## src/rtl/rand_matrix_stream_if.sv

```systemverilog
// Element stream bundle for rand_matrix_stream.
//
// Handshake: the master raises out_valid with a payload (data_out, out_row,
// out_col, out_mat, out_last_elem, out_last). The payload is transferred on a
// rising clk edge where out_valid && out_ready are both high. While out_valid
// is high and out_ready is low, every payload field is held stable. out_valid
// never depends combinationally on out_ready.
//
// Ports (master view):
//   data_out      out  signed element value
//   out_valid     out  payload present
//   out_ready     in   sink can accept
//   out_row/col   out  0-based element coordinates
//   out_mat       out  0-based matrix index
//   out_last_elem out  last element of the current matrix
//   out_last      out  last element of the last matrix
interface rand_matrix_stream_if #(
  parameter int DATA_W = 8,
  parameter int DIM_W  = 3,
  parameter int CNT_W  = 4
);
  logic signed [DATA_W-1:0] data_out;
  logic                     out_valid;
  logic                     out_ready;
  logic [DIM_W-1:0]         out_row;
  logic [DIM_W-1:0]         out_col;
  logic [CNT_W-1:0]         out_mat;
  logic                     out_last_elem;
  logic                     out_last;

  modport master (
    output data_out, out_valid, out_row, out_col, out_mat, out_last_elem, out_last,
    input  out_ready
  );

  modport slave (
    input  data_out, out_valid, out_row, out_col, out_mat, out_last_elem, out_last,
    output out_ready
  );
endinterface

```

## src/rtl/rand_matrix_stream.sv

```systemverilog
// rand_matrix_stream: streams `count` matrices of dim_m x dim_n signed
// elements, row-major, one element per accepted handshake. Element values
// come from a seedable 16-bit Fibonacci LFSR (uniform / random-diagonal
// modes) or are fixed patterns (constant / identity).
//
// Ports:
//   clk, rst            clock, synchronous active-high reset
//   elem_min_cfg/max    signed inclusive bounds for random values
//   mode                0 uniform, 1 constant(min), 2 identity, 3 random diag
//   seed, seed_load     LFSR seed load (honoured only while idle)
//   start_gen           start request (honoured only while idle)
//   abort               cancel an active generation
//   dim_m, dim_n, count matrix rows, cols and number of matrices
//   out_if              element stream (master side)
//   busy                generator not idle
//   gen_done            one-cycle pulse after the final element is taken
//   cfg_err             one-cycle pulse after a rejected start
//   state_dbg           current FSM state encoding
module rand_matrix_stream #(
  parameter int DATA_W = 8,
  parameter int DIM_W  = 3,
  parameter int CNT_W  = 4
) (
  input  logic                     clk,
  input  logic                     rst,
  input  logic signed [DATA_W-1:0] elem_min_cfg,
  input  logic signed [DATA_W-1:0] elem_max_cfg,
  input  logic [1:0]               mode,
  input  logic [15:0]              seed,
  input  logic                     seed_load,
  input  logic                     start_gen,
  input  logic                     abort,
  input  logic [DIM_W-1:0]         dim_m,
  input  logic [DIM_W-1:0]         dim_n,
  input  logic [CNT_W-1:0]         count,
  rand_matrix_stream_if.master     out_if,
  output logic                     busy,
  output logic                     gen_done,
  output logic                     cfg_err,
  output logic [1:0]               state_dbg
);

  typedef enum logic [1:0] {
    S_IDLE = 2'd0,
    S_EMIT = 2'd1,
    S_DONE = 2'd2
  } state_t;

  localparam logic [15:0]      LFSR_INIT = 16'hACE1;
  localparam logic [DIM_W-1:0] DIM_ONE   = 1;
  localparam logic [CNT_W-1:0] CNT_ONE   = 1;

  state_t                   state_q, state_d;
  logic [15:0]              lfsr_q;
  logic [DIM_W-1:0]         m_q, n_q, row_q, col_q;
  logic [CNT_W-1:0]         cnt_q, mat_q;
  logic [1:0]               mode_q;
  logic signed [DATA_W-1:0] min_q, max_q;
  logic                     cfg_err_q;

  logic cfg_bad, start_req, handshake, last_col, last_row, last_elem, last_mat;

  // Abort outranks start, so a start coinciding with abort is dropped.
  assign cfg_bad   = (dim_m == '0) || (dim_n == '0) || (count == '0) ||
                     (elem_min_cfg > elem_max_cfg);
  assign start_req = (state_q == S_IDLE) && start_gen && !abort;
  assign handshake = (state_q == S_EMIT) && out_if.out_ready && !abort;
  assign last_col  = (col_q == n_q - DIM_ONE);
  assign last_row  = (row_q == m_q - DIM_ONE);
  assign last_elem = last_col && last_row;
  assign last_mat  = (mat_q == cnt_q - CNT_ONE);

  // Element value. The range is formed one bit wider than the data so that
  // the full signed span (e.g. -128..127 -> 256) is representable.
  logic signed [DATA_W:0]   min_x, max_x, rand_x;
  logic [DATA_W:0]          range_u, rem_u;
  logic [16:0]              rem_full;
  logic signed [DATA_W-1:0] elem_val;
  logic                     diag;

  always_comb begin
    min_x    = {min_q[DATA_W-1], min_q};
    max_x    = {max_q[DATA_W-1], max_q};
    range_u  = max_x - min_x + {{DATA_W{1'b0}}, 1'b1};
    rem_full = {1'b0, lfsr_q} % 17'(range_u);
    rem_u    = rem_full[DATA_W:0];
    // rem_u < range <= 2^DATA_W, so its top bit is clear and it is non-negative.
    rand_x   = min_x + $signed(rem_u);
    diag     = (row_q == col_q);
    elem_val = '0;
    case (mode_q)
      2'd0:    elem_val = rand_x[DATA_W-1:0];
      2'd1:    elem_val = min_q;
      2'd2:    elem_val = diag ? {{(DATA_W-1){1'b0}}, 1'b1} : '0;
      default: elem_val = diag ? rand_x[DATA_W-1:0] : '0;
    endcase
  end

  always_comb begin
    state_d = state_q;
    case (state_q)
      S_IDLE: if (start_req && !cfg_bad) state_d = S_EMIT;
      S_EMIT: begin
        if (abort)                                     state_d = S_IDLE;
        else if (handshake && last_elem && last_mat)   state_d = S_DONE;
      end
      default: state_d = S_IDLE;
    endcase
  end

  always_ff @(posedge clk) begin
    if (rst) begin
      state_q   <= S_IDLE;
      lfsr_q    <= LFSR_INIT;
      m_q       <= '0;
      n_q       <= '0;
      cnt_q     <= '0;
      row_q     <= '0;
      col_q     <= '0;
      mat_q     <= '0;
      mode_q    <= '0;
      min_q     <= '0;
      max_q     <= '0;
      cfg_err_q <= 1'b0;
    end else begin
      state_q   <= state_d;
      cfg_err_q <= start_req && cfg_bad;

      if (start_req && !cfg_bad) begin
        m_q    <= dim_m;
        n_q    <= dim_n;
        cnt_q  <= count;
        mode_q <= mode;
        min_q  <= elem_min_cfg;
        max_q  <= elem_max_cfg;
        row_q  <= '0;
        col_q  <= '0;
        mat_q  <= '0;
      end

      if (state_q == S_IDLE && seed_load) begin
        lfsr_q <= (seed == 16'h0000) ? LFSR_INIT : seed;
      end else if (handshake) begin
        lfsr_q <= {lfsr_q[14:0], lfsr_q[15] ^ lfsr_q[13] ^ lfsr_q[12] ^ lfsr_q[10]};
        // Coordinates stay on the final element once the stream completes.
        if (!(last_elem && last_mat)) begin
          if (last_col) begin
            col_q <= '0;
            if (last_row) begin
              row_q <= '0;
              mat_q <= mat_q + CNT_ONE;
            end else begin
              row_q <= row_q + DIM_ONE;
            end
          end else begin
            col_q <= col_q + DIM_ONE;
          end
        end
      end
    end
  end

  assign out_if.out_valid     = (state_q == S_EMIT);
  assign out_if.data_out      = out_if.out_valid ? elem_val : '0;
  assign out_if.out_row       = row_q;
  assign out_if.out_col       = col_q;
  assign out_if.out_mat       = mat_q;
  assign out_if.out_last_elem = out_if.out_valid && last_elem;
  assign out_if.out_last      = out_if.out_valid && last_elem && last_mat;

  assign busy      = (state_q != S_IDLE);
  assign gen_done  = (state_q == S_DONE);
  assign cfg_err   = cfg_err_q;
  assign state_dbg = state_q;

endmodule

```

## src/flat_wrapper.sv

```systemverilog
// flat-port wrapper written by rule: the top's interface ports become plain ports
module rand_matrix_stream_flat 
#(
  parameter int DATA_W = 8,
  parameter int DIM_W  = 3,
  parameter int CNT_W  = 4
)
  (clk, rst, elem_min_cfg, elem_max_cfg, mode, seed, seed_load, start_gen, abort, dim_m, dim_n, count, busy, gen_done, cfg_err, state_dbg, out_if_data_out, out_if_out_valid, out_if_out_row, out_if_out_col, out_if_out_mat, out_if_out_last_elem, out_if_out_last, out_if_out_ready);
  rand_matrix_stream_if #(.DATA_W(DATA_W), .DIM_W(DIM_W), .CNT_W(CNT_W)) out_if_i ();
  input  logic clk;
  input  logic rst;
  input  logic signed [DATA_W-1:0] elem_min_cfg;
  input  logic signed [DATA_W-1:0] elem_max_cfg;
  input  logic [1:0] mode;
  input  logic [15:0] seed;
  input  logic seed_load;
  input  logic start_gen;
  input  logic abort;
  input  logic [DIM_W-1:0] dim_m;
  input  logic [DIM_W-1:0] dim_n;
  input  logic [CNT_W-1:0] count;
  output logic busy;
  output logic gen_done;
  output logic cfg_err;
  output logic [1:0] state_dbg;
  output wire logic [$bits(out_if_i.data_out)-1:0] out_if_data_out;
  output wire logic [$bits(out_if_i.out_valid)-1:0] out_if_out_valid;
  output wire logic [$bits(out_if_i.out_row)-1:0] out_if_out_row;
  output wire logic [$bits(out_if_i.out_col)-1:0] out_if_out_col;
  output wire logic [$bits(out_if_i.out_mat)-1:0] out_if_out_mat;
  output wire logic [$bits(out_if_i.out_last_elem)-1:0] out_if_out_last_elem;
  output wire logic [$bits(out_if_i.out_last)-1:0] out_if_out_last;
  input wire logic [$bits(out_if_i.out_ready)-1:0] out_if_out_ready;
  assign out_if_data_out = out_if_i.data_out;
  assign out_if_out_valid = out_if_i.out_valid;
  assign out_if_out_row = out_if_i.out_row;
  assign out_if_out_col = out_if_i.out_col;
  assign out_if_out_mat = out_if_i.out_mat;
  assign out_if_out_last_elem = out_if_i.out_last_elem;
  assign out_if_out_last = out_if_i.out_last;
  assign out_if_i.out_ready = out_if_out_ready;
  rand_matrix_stream #(.DATA_W(DATA_W), .DIM_W(DIM_W), .CNT_W(CNT_W)) u_core (.clk(clk), .rst(rst), .elem_min_cfg(elem_min_cfg), .elem_max_cfg(elem_max_cfg), .mode(mode), .seed(seed), .seed_load(seed_load), .start_gen(start_gen), .abort(abort), .dim_m(dim_m), .dim_n(dim_n), .count(count), .out_if(out_if_i), .busy(busy), .gen_done(gen_done), .cfg_err(cfg_err), .state_dbg(state_dbg));
endmodule
```

## config.mk

```make
export PLATFORM = asap7
export DESIGN_NAME = rand_matrix_stream_flat
export DESIGN_NICKNAME = d
export VERILOG_FILES = /design/src/rtl/rand_matrix_stream_if.sv /design/src/rtl/rand_matrix_stream.sv /design/src/flat_wrapper.sv
export SDC_FILE = /design/constraint.sdc
export NUM_CORES = 1
export LEC_CHECK = 0
export BUFFER_PORTS_ARGS = -buffer_cell BUFx3_ASAP7_75t_R
export CAP_MARGIN = 5
export CELL_PAD_IN_SITES_DETAIL_PLACEMENT = 1
export CELL_PAD_IN_SITES_GLOBAL_PLACEMENT = 2
export CORE_MARGIN = 0.5
export CORE_UTILIZATION = 29
export CORNER = TC
export DETAILED_ROUTE_END_ITERATION = 10
export PLACE_DENSITY_LB_ADDON = 0.1
export SYNTH_ARGS = -nofsm -noshare
export SYNTH_HDL_FRONTEND = slang
export SYNTH_SLANG_ARGS = --single-unit
```

## constraint.sdc

```tcl
# times in ps, capacitances in fF
create_clock -name clk -period 3380 [get_ports clk]
set_clock_uncertainty 20 [all_clocks]
set_input_delay 0 -clock clk [delete_from_list [all_inputs] [get_ports clk]]
set_output_delay 0 -clock clk [all_outputs]
set_load 1 [all_outputs]
```

Yosys cells after proc, flatten, opt, wreduce, memory -nomap -nowiden
Index checks and enable logic that the tools add are counted.
{"block": "op_classes", "div": 1, "n_eq_ne": 10, "n_reduce_logical": 27, "n_bitwise": 3, "magnitude_cmp": 1, "n_mux": 28, "n_addsub": 9}
{"operator": "two-way mux 16 bit", "n": 3}
{"operator": "two-way mux 3 bit", "n": 11}
{"operator": "two-way mux 4 bit", "n": 6}
{"operator": "one-hot mux 8 bit (3 select lines)", "n": 1}
{"operator": "remainder unit 16 x 9 -> 17 bit", "n": 1}
{"operator": "zero test 16 bit", "n": 1}
{"operator": "two-way mux 8 bit", "n": 2}
{"operator": "logical AND 1 bit", "n": 13}
{"operator": "adder 9 x 1 -> 9 bit, second input constant", "n": 1}
{"operator": "equality test 3 bit", "n": 3}
{"operator": "subtractor 8 x 8 -> 9 bit", "n": 1}
{"operator": "adder 8 bit", "n": 1}
{"operator": "> comparator 8 bit", "n": 1}
{"operator": "adder 3 x 1 -> 3 bit, second input constant", "n": 2}
{"operator": "zero test 3 bit", "n": 2}
{"operator": "two-way mux 2 bit", "n": 3}
{"operator": "subtractor 3 x 1 -> 3 bit, second input constant", "n": 2}
{"operator": "adder 4 x 1 -> 4 bit, second input constant", "n": 1}
{"operator": "equality test 2 x 1 -> 1 bit, second input constant", "n": 2}
{"operator": "equality test 2 bit, second input constant", "n": 2}
{"operator": "equality test 4 bit", "n": 1}
{"operator": "zero test 2 bit", "n": 2}
{"operator": "zero test 4 bit", "n": 1}
{"operator": "one-hot mux 2 bit (2 select lines)", "n": 1}
{"operator": "other kinds (9)", "n": 15}
{"block": "totals", "reg_bits": 57}

Longest topological paths before layout
Gate-level depths: netlist of the first run.
{"block": "logic_depth", "word_depth": 12, "mapped_depth": 120, "mapped_depth_nobuf": 108}

Least setup slack after synthesis of the first run
OpenSTA, ideal clock, no wires.
{"block": "synth_path", "kind": "reg-to-output", "from": "register u_core.min_q[3]", "to": "output port out_if_data_out[6]", "stages_incl_launch_ff": 117, "required_time_ps": 3360.0, "path_slack_ps": -168.3, "t_arrival_ps": 3528.3, "path_cell_list": "DFFHQNx1 > AND2x2 > FAx1 > INVx1 > OA211x2 > OA211x2 > NOR3x1 > NOR3x2 > BUFx3 > AND2x2 > AO21x1 > FAx1 > AND2x2 > NAND2x1 > NOR2x1 > AND4x1 > AND4x1 > OR3x1 > (+81 left out) > XNOR2x2 > AND4x1 > AO31x2 > AO221x1 > AO21x1 > BUFx6f > AO21x1 > AO33x2 > AOI22x1 > OR2x2 > FAx1 > INVx1 > MAJx2 > OA21x2 > XNOR2x2 > NAND2x1 > AO21x1 > AOI21x1"}
{"block": "synth_via", "elab_chain_len": 7}
{"element": "start, declared", "line_no": "rand_matrix_stream.sv:58", "rtl": "logic signed [DATA_W-1:0] min_q, max_q;"}
{"element": "start signal, assigned", "line_no": "rand_matrix_stream.sv:134", "rtl": "min_q <= elem_min_cfg;"}
{"element": "subtractor 8 x 8 -> 9 bit", "line_no": "rand_matrix_stream.sv:84", "rtl": "range_u = max_x - min_x + {{DATA_W{1'b0}}, 1'b1};"}
{"element": "adder 9 x 1 -> 9 bit", "line_no": "rand_matrix_stream.sv:84"}
{"element": "remainder unit 16 x 9 -> 17 bit", "line_no": "rand_matrix_stream.sv:85", "rtl": "rem_full = {1'b0, lfsr_q} % 17'(range_u);"}
{"element": "adder 8 bit *", "line_no": "rand_matrix_stream.sv:88", "rtl": "rand_x = min_x + $signed(rem_u);"}
{"element": "two-way mux 8 bit", "line_no": "rand_matrix_stream.sv:95", "rtl": "default: elem_val = diag ? rand_x[DATA_W-1:0] : '0;"}
{"element": "one-hot mux 8 bit (3 select lines) *", "line_no": "rand_matrix_stream.sv:91", "rtl": "case (mode_q)"}
{"element": "two-way mux 8 bit *", "line_no": "rand_matrix_stream.sv:164", "rtl": "assign out_if.data_out = out_if.out_valid ? elem_val : '0;"}
{"element": "end, declared", "line_no": "flat_wrapper.sv:26", "rtl": "output wire logic [$bits(out_if_i.data_out)-1:0] out_if_data_out;"}
Every way passes the cells marked *; elsewhere a longest branch is shown, timed or not.

Worst setup path in the final report of the first run
{"block": "layout_path", "from": "register u_core.max_q[3]", "to": "output port out_if_data_out[6]"}
{"block": "layout_via", "elab_chain_len": 7}
{"element": "start, declared", "line_no": "rand_matrix_stream.sv:58"}
{"element": "start signal, assigned", "line_no": "rand_matrix_stream.sv:135", "rtl": "max_q <= elem_max_cfg;"}
{"element": "subtractor 8 x 8 -> 9 bit *", "line_no": "rand_matrix_stream.sv:84"}
{"element": "adder 9 x 1 -> 9 bit *", "line_no": "rand_matrix_stream.sv:84"}
{"element": "remainder unit 16 x 9 -> 17 bit *", "line_no": "rand_matrix_stream.sv:85"}
{"element": "adder 8 bit *", "line_no": "rand_matrix_stream.sv:88"}
{"element": "two-way mux 8 bit", "line_no": "rand_matrix_stream.sv:95"}
{"element": "one-hot mux 8 bit (3 select lines) *", "line_no": "rand_matrix_stream.sv:91"}
{"element": "two-way mux 8 bit *", "line_no": "rand_matrix_stream.sv:164"}
Marked as above.

==> results of run 1 <==
## how the worst max path moves through the flow
stage	startpoint	to	slack (ps)	depth (start not counted)
global placement	u_core.max_q[3]$_SDFFE_PP0P_	out_if_data_out[6]	-33	110
floorplan	u_core.min_q[3]$_SDFFE_PP0P_	out_if_data_out[6]	-92	116
global route	u_core.max_q[3]$_SDFFE_PP0P_	out_if_data_out[6]	-120	112
CTS	u_core.max_q[4]$_SDFFE_PP0P_	out_if_data_out[6]	-33	112
finish	u_core.max_q[3]$_SDFFE_PP0P_	out_if_data_out[6]	-27	114
detailed placement	u_core.max_q[3]$_SDFFE_PP0P_	out_if_data_out[6]	-47	110
## sequential cells by signal (all words and copies together), names as in the netlist
signal and count:
u_core.lfsr_q 16, u_core.max_q 8, u_core.min_q 8, u_core.cnt_q 4, u_core.out_if.out_mat 4, u_core.m_q 3, u_core.n_q 3, u_core.out_if.out_col 3
u_core.out_if.out_row 3, u_core.mode_q 2, u_core.state_dbg 2, u_core.cfg_err 1
## critical path: cells and delay by family, from the launching register on
family	cells	cell delay [ps]
xor+xnor	10	330
flops	1	55
buf+inv	15	315
simple gates	36	1078
fa+ha+maj	10	293
compound gates	43	1235
## placed cells by master (no fill, tap or decap), types with 50 or more instances in the layout
cell type | Yosys | routed
DFFHQNx1 | 57 | 55
OA211x2 | 93 | 93
NAND2x1 | 187 | 185
XNOR2x2 | 148 | 148
NOR2x1 | 58 | 57
AND3x1 | 113 | 110
OA21x2 | 115 | 116
INVx1 | 121 | 117
AO21x1 | 179 | 169
AOI21x1 | 58 | 58
OR3x1 | 112 | 110
BUFx3 | 16 | 369
BUFx2 | 110 | 132
AND2x2 | 135 | 128
OR4x1 | 50 | 50
## cell families after synthesis
kind of cell               Yosys count  synth area share (%)
and+or+nand+nor                    841                  32.6
AOI/OAI and AO/OA                  727                  37.3
buffers and inverters              263                  6.85
xor gates and xnor gates           194                  12.6
adders and majority gates           64                  3.86
DFF                                 57                  6.71
## area by class of cell
class	count	area [um^2]
fillers	5194	554
clock buffers	13	3.09
inverters	121	5.35
flip-flops and latches	57	16.7
clock inverters	3	0.539
multi-input cells	1828	216
repair buffers	536	46.9
well taps	271	7.90
## layer usage
| layer | vias to the layer above | part of all wire, % |
|---|---|---|
| M1 | 8771 | - |
| M6 | 0 | 0 |
| M3 | 814 | 52 |
| M4 | 72 | 4.7 |
| M2 | 13468 | 42 |
| M5 | 0 | 0.63 |
| M7 | - | 0 |
## metrics by stage
step | utilization (%) | hold WS [ps] | TNS (ps) | setup WS [ps]
final | 34.9 | 0.672 | -75.9 | -27.1
after global routing | 34.9 | 1.50 | -554 | -120
after CTS | 34.2 | 1.33 | -51.7 | -32.7
after detailed placement | 32.1 | 6.64 | -113 | -47.3
after global placement | 32.1 | 6.65 | -58.1 | -32.7
after floorplan | - | -12.0 | -264 | -92.1
## timing repair
item	4_1_cts	5_1_grt
cloned	1	2
pin swaps	43	109
gates resized for setup	30	17
hold endpoints to repair	53	0
setup endpoints to repair	6	8
setup buffers	40	54
hold buffers	132	0
==> key figures, run 1 <==
Routing
  – M4 wire len: 399 um
  – # DRC: 0
  – M2 WL: 3630 um
  – Pre-antenna DRT Iters: 4
  – Vias: 23125
  – Routed WL per cell: a little over 3 um
  – Via-to-Cell Ratio: 8.17
  – Routed Antenna Nets: 0
  – M3 wire len: around 4500 um
  – WL final: 8570 um
  – DRT iter0 DRCs: 374

Clocking
  – Worst skew pair latency: around 55 ps
  – Clock Sinks: 57
  – CTS H-tree lvls: 3
  – CTS buffer count: 9
  – Clk root buf: BUFx8
  – Clock Pin Slew Worst Setup and Hold Paths: 16 ps
  – CTS tree: built
  – Clock Path Buffers: 2

Die
  – I/O pin count: 76
  – Core ar.: 850 um^2
  – Row count: 108
  – Chip height: around 30 um
  – Die Span X: 30.2 um
  – Die ar.: about 910 um^2
  – Starting Density: 29.1%

Synth
  – Yosys cell types: 55
  – Synthesized Nets: 2212
  – Mapped Cells: 2146
  – Yosys top cell area share: 9.58%
  – Predominant post-synthesis flop cell: DFFHQNx1
  – Largest area contributor in the netlist: XNOR2x2
  – Most frequent cell after synthesis: NAND2x1
  – Synth area leaders: XNOR2x2 (9.6%), DFFHQNx1 (6.7%), NAND2x1 (6.6%)
  – Ys async rst share: 0%
  – Flops & latches, synth: 57
  – Synth warnings: 1
  – Sequential share of the synthesized area: 6.71%
  – Avg Inst Size Synth: 0.115 um^2
  – Cell Area, Synth: about 250 um^2
  – Most common library cells after synthesis: NAND2x1 (187), AO21x1 (179), XNOR2x2 (148)

Finish
  – Ant. Diodes: 0
  – Final Net Count: 2619
  – Non-filler cells, final: 2829
  – Post-route cell area: approximately 300 um^2
  – Area Overhead vs Synth: 19.7%
  – Layout cell share with drive strength beyond 1: 51.8%

Job
  – Max cap viols: 0

Placed design
  – Placed cell areas: 273 um^2
  – Post-detail-place hpwl: 6470 um
  – Gpl congestion: 0.580
  – Placed cells: approximately 2600
  – Port Buffer Count: 75

GRT
  – M2 Usage GRT: 25.5%
  – All-Layer GR Usage: 10.8%
  – M3 Use GR: 24.2%
  – Global-route wire length before repair: 12500 um
  – Number of global-route vias before repair: 21415
  – Largest net degree at the start of global routing: 54
  – Grt M4 use: 1.42%
  – Gr ovfl total: 0
  – GRT busiest layer: M2

Setup path
  – Slowest-stage cell, CP: DFFHQNx1
  – CP max FO: 11
  – Critical Path AT: 3387 ps
  – Critical path data required time: about 3400 ps
  – Worst reg2reg startpoint: u_core.state_dbg[0]$_SDFFE_PP0P_
  – Worst path most repeated cell: AO21x1
  – Critical Path Sink Type: output pin
  – Cells on worst reg2reg path: 6
  – R2R setup slack: 2909 ps
  – CP Launch Type: flip-flop
  – Critical path type: reg2out
  – Reg-to-Reg End: u_core.cnt_q[2]$_SDFFE_PP0P_
  – CP max stage delay: between 50 and 60 ps

Timing
  – Worst-margin pin slew: around 210 ps
  – Setup slack after layout: -27.1 ps
  – Final Max Tran Viols: 0
  – RSZ-0062 raised after global routing: yes
  – Max frequency: 294 MHz
  – Hold Fails Final Rpt: 0
  – Final setup viols: 4
  – Final Critical Period: 3407 ps
  – Slew headroom: 34.2%
  – Final Cycle Share: 101%

Status
  – Failing checks: setup timing
  – Run status: finished with violations

Hold path
  – Hold depth: 5
  – Worst hold path startpoint: seed[8]
  – Hold EP: u_core.lfsr_q[8]$_SDFFE_PP0P_
  – Hold WC Path Type: in2reg
Power of run 1 is left out: the tool's default activity adds up to more than one toggle a clock period on the data nets, which glitch-free logic cannot reach.
==> inputs of run 2 (changes only) <==
--- a/config.mk
+++ b/config.mk
@@ -13,7 +13,8 @@
 export CORE_UTILIZATION = 29
 export CORNER = TC
 export DETAILED_ROUTE_END_ITERATION = 10
-export PLACE_DENSITY_LB_ADDON = 0.1
+export PLACE_DENSITY_LB_ADDON = 0.2
+export SKIP_LAST_GASP = 1
 export SYNTH_ARGS = -nofsm -noshare
 export SYNTH_HDL_FRONTEND = slang
 export SYNTH_SLANG_ARGS = --single-unit
==> key figures, run 2 (same netlist as run 1, synthesis figures left out) <==
Status
  – Run status: finished with violations
  – Failing checks: setup timing

Routing
  – # DRC: 0 (unchanged)
  – Routed Antenna Nets: 0 (unchanged)
  – Routed WL per cell: 2.86 um (-5.4%)
  – DRT iter0 DRCs: 472 (+26%)
  – WL final: 8360 um (-2.5%)
  – Vias: 23555 (+1.9%)
  – Pre-antenna DRT Iters: 4 (unchanged)
  – Via-to-Cell Ratio: 8.07 (-1.2%)

Timing
  – Final setup viols: 4 (unchanged)
  – Slew headroom: 33.5% (-0.69 points)
  – RSZ-0062 raised after global routing: yes
  – Worst-margin pin slew: 213 ps (+2.20 ps)
  – Final Cycle Share: 102% (+0.74 points)
  – Setup TNS: -162 ps (-85.7 ps)
  – Hold Fails Final Rpt: 0 (unchanged)
  – Setup slack after layout: -52.2 ps (-25.1 ps)
  – Final Max Tran Viols: 0 (unchanged)
  – Final Critical Period: 3432 ps (+25.1 ps)
  – Max frequency: 291 MHz (-0.73%)

Finish
  – FF/Latch Area: 16.7 um^2 (unchanged)
  – Multi-input gate area: 216 um^2 (-0.12%)
  – Most common cell after layout, fill and taps aside: BUFx3
  – Top reg by flops: u_core.lfsr_q
  – Layout cell share with drive strength beyond 1: 53.3% (+1.5 points)
  – Non-filler cells, final: 2918 (+3.1%)
  – Ant. Diodes: 0 (unchanged)
  – Final Net Count: 2708 (+3.4%)
  – Commonest non-fill, non-tap cells in the layout: BUFx3 (465), NAND2x1 (185), AO21x1 (170)
  – Max reg flops: 16 (unchanged)
  – Biggest registers after layout: u_core.lfsr_q: 16 flops, u_core.max_q: 8 flops, u_core.min_q: 8 flops
  – Fill count: 5324 (+2.5%)
  – Area Overhead vs Synth: 22.5%

Placed design
  – Post-detail-place hpwl: 6390 um (-1.2%)
  – Gpl congestion: 0.576 (-0.72%)
  – Placed cells: 2703 (+4.6%)
  – Port Buffer Count: 75 (unchanged)

Setup path
  – CP max FO: 7 (-4)
  – R2R setup slack: 2906 ps (-3 ps)
  – Critical path type: reg2out
  – Critical Path AT: 3412 ps (+25 ps)
  – CP max stage delay: 68 ps (+13 ps)
  – CP Launch Type: flip-flop
  – Cells on worst reg2reg path: 6 (unchanged)
  – Worst reg2reg startpoint: u_core.state_dbg[0]$_SDFFE_PP0P_
  – Worst path most repeated cell: FAx1
  – Critical Path Sink Type: output pin
  – Critical path data required time: 3360 ps (about the same)
  – Reg-to-Reg End: u_core.max_q[1]$_SDFFE_PP0P_
  – Slowest-stage cell, CP: DFFHQNx2

GRT
  – All-Layer GR Usage: 10.6% (-0.18 points)
  – M2 Usage GRT: 25.4% (-0.072 points)
  – Gr ovfl total: 0 (unchanged)
  – Number of global-route vias before repair: 22121 (+3.3%)
  – Global-route wire length before repair: 12500 um (-0.27%)
  – M3 Use GR: 23.8% (-0.46 points)
  – Grt M4 use: 0.909% (-0.51 points)
  – Largest net degree at the start of global routing: 50 (-7.4%)
  – GRT busiest layer: M2

Die
  – Die ar.: 914 um^2 (unchanged)
  – Die Span X: 30.2 um (unchanged)
  – Core ar.: 850 um^2 (unchanged)
  – Chip height: 30.2 um (unchanged)
  – Row count: 108 (unchanged)
  – Starting Density: 29.1% (unchanged)
  – I/O pin count: 76 (unchanged)

Clocking
  – Worst skew pair latency: 56 ps (about the same)
  – CTS buffer count: 9 (unchanged)
  – Clk root buf: BUFx8
  – Clock Pin Slew Worst Setup and Hold Paths: 18 ps (about the same)
  – CTS H-tree lvls: 3 (unchanged)
  – CTS tree: built
  – Clock Sinks: 57 (unchanged)
  – Clock Path Buffers: 2 (unchanged)

Hold path
  – Hold EP: u_core.lfsr_q[2]$_SDFFE_PP0P_
  – Hold WC Path Type: in2reg
  – Worst hold path startpoint: seed[2]
  – Hold depth: 5 (unchanged)

Job
  – Max cap viols: 0 (unchanged)
==> run 2: routing by layer <==
layer,wire (um),share of wire (%)
M7,0,0
M6,0,0
M5,56,0.67
M4,394,4.7
M3,4400,53
M2,3510,42
==> run 2: worst max-delay path by stage <==
stage / endpoint / slack, ps / start
final: out_if_data_out[6] / -52 / u_core.min_q[4]$_SDFFE_PP0P_
after floorplan: out_if_data_out[6] / -92 / u_core.min_q[3]$_SDFFE_PP0P_
after CTS: out_if_data_out[6] / -33 / u_core.max_q[3]$_SDFFE_PP0P_
after global placement: out_if_data_out[6] / -16 / u_core.max_q[4]$_SDFFE_PP0P_
after detailed placement: out_if_data_out[6] / -46 / u_core.max_q[3]$_SDFFE_PP0P_
after global routing: out_if_data_out[6] / -158 / u_core.max_q[3]$_SDFFE_PP0P_
==> run 2: worst max-delay path, delay by kind of cell, from the launching register on <==
family                   cells  cell delay [ps]
adder cells (fa/ha/maj)     11              362
buffers and inverters       15              324
XOR/XNOR                     7              240
AO/OA/AOI/OAI               41             1194
flip-flops                   1               68
AND/OR/NAND/NOR             37             1145
==> run 2: final cells by class <==
cell class	count	area share, %
Clock buffer	10	0.663
Multi-Input combinational cell	1826	71.1
Clock inverter	6	0.423
Timing Repair Buffer	627	17.9
Inverter	121	1.76
Tap cell	271	2.60
Sequential cell	57	5.48
==> run 2: stage by stage <==
| step | hold WS [ps] | util, % | setup slack [ps] | cell area [um^2] |
|---|---|---|---|---|
| final | 1.78 | 35.7 | -52.2 | 304 |
| after global routing | 1.98 | 35.7 | -158 | 304 |
| after CTS | 1.47 | 35.3 | -32.7 | 301 |
| after detailed placement | 6.47 | 33.3 | -46.3 | 283 |
| after global placement | 6.51 | 33.3 | -15.9 | 283 |
| after floorplan | -12.0 | - | -92.1 | 249 |
==> run 2: what timing repair did <==
action                                  4_1_cts  5_1_grt
setup buffers                                36       32
endpoints found under the setup margin        6        8
hold buffers                                134        0
pin swaps                                    35       69
endpoints found under the hold margin        53        0
resized for setup                            18       12
Power of run 2 is left out for the same reason.
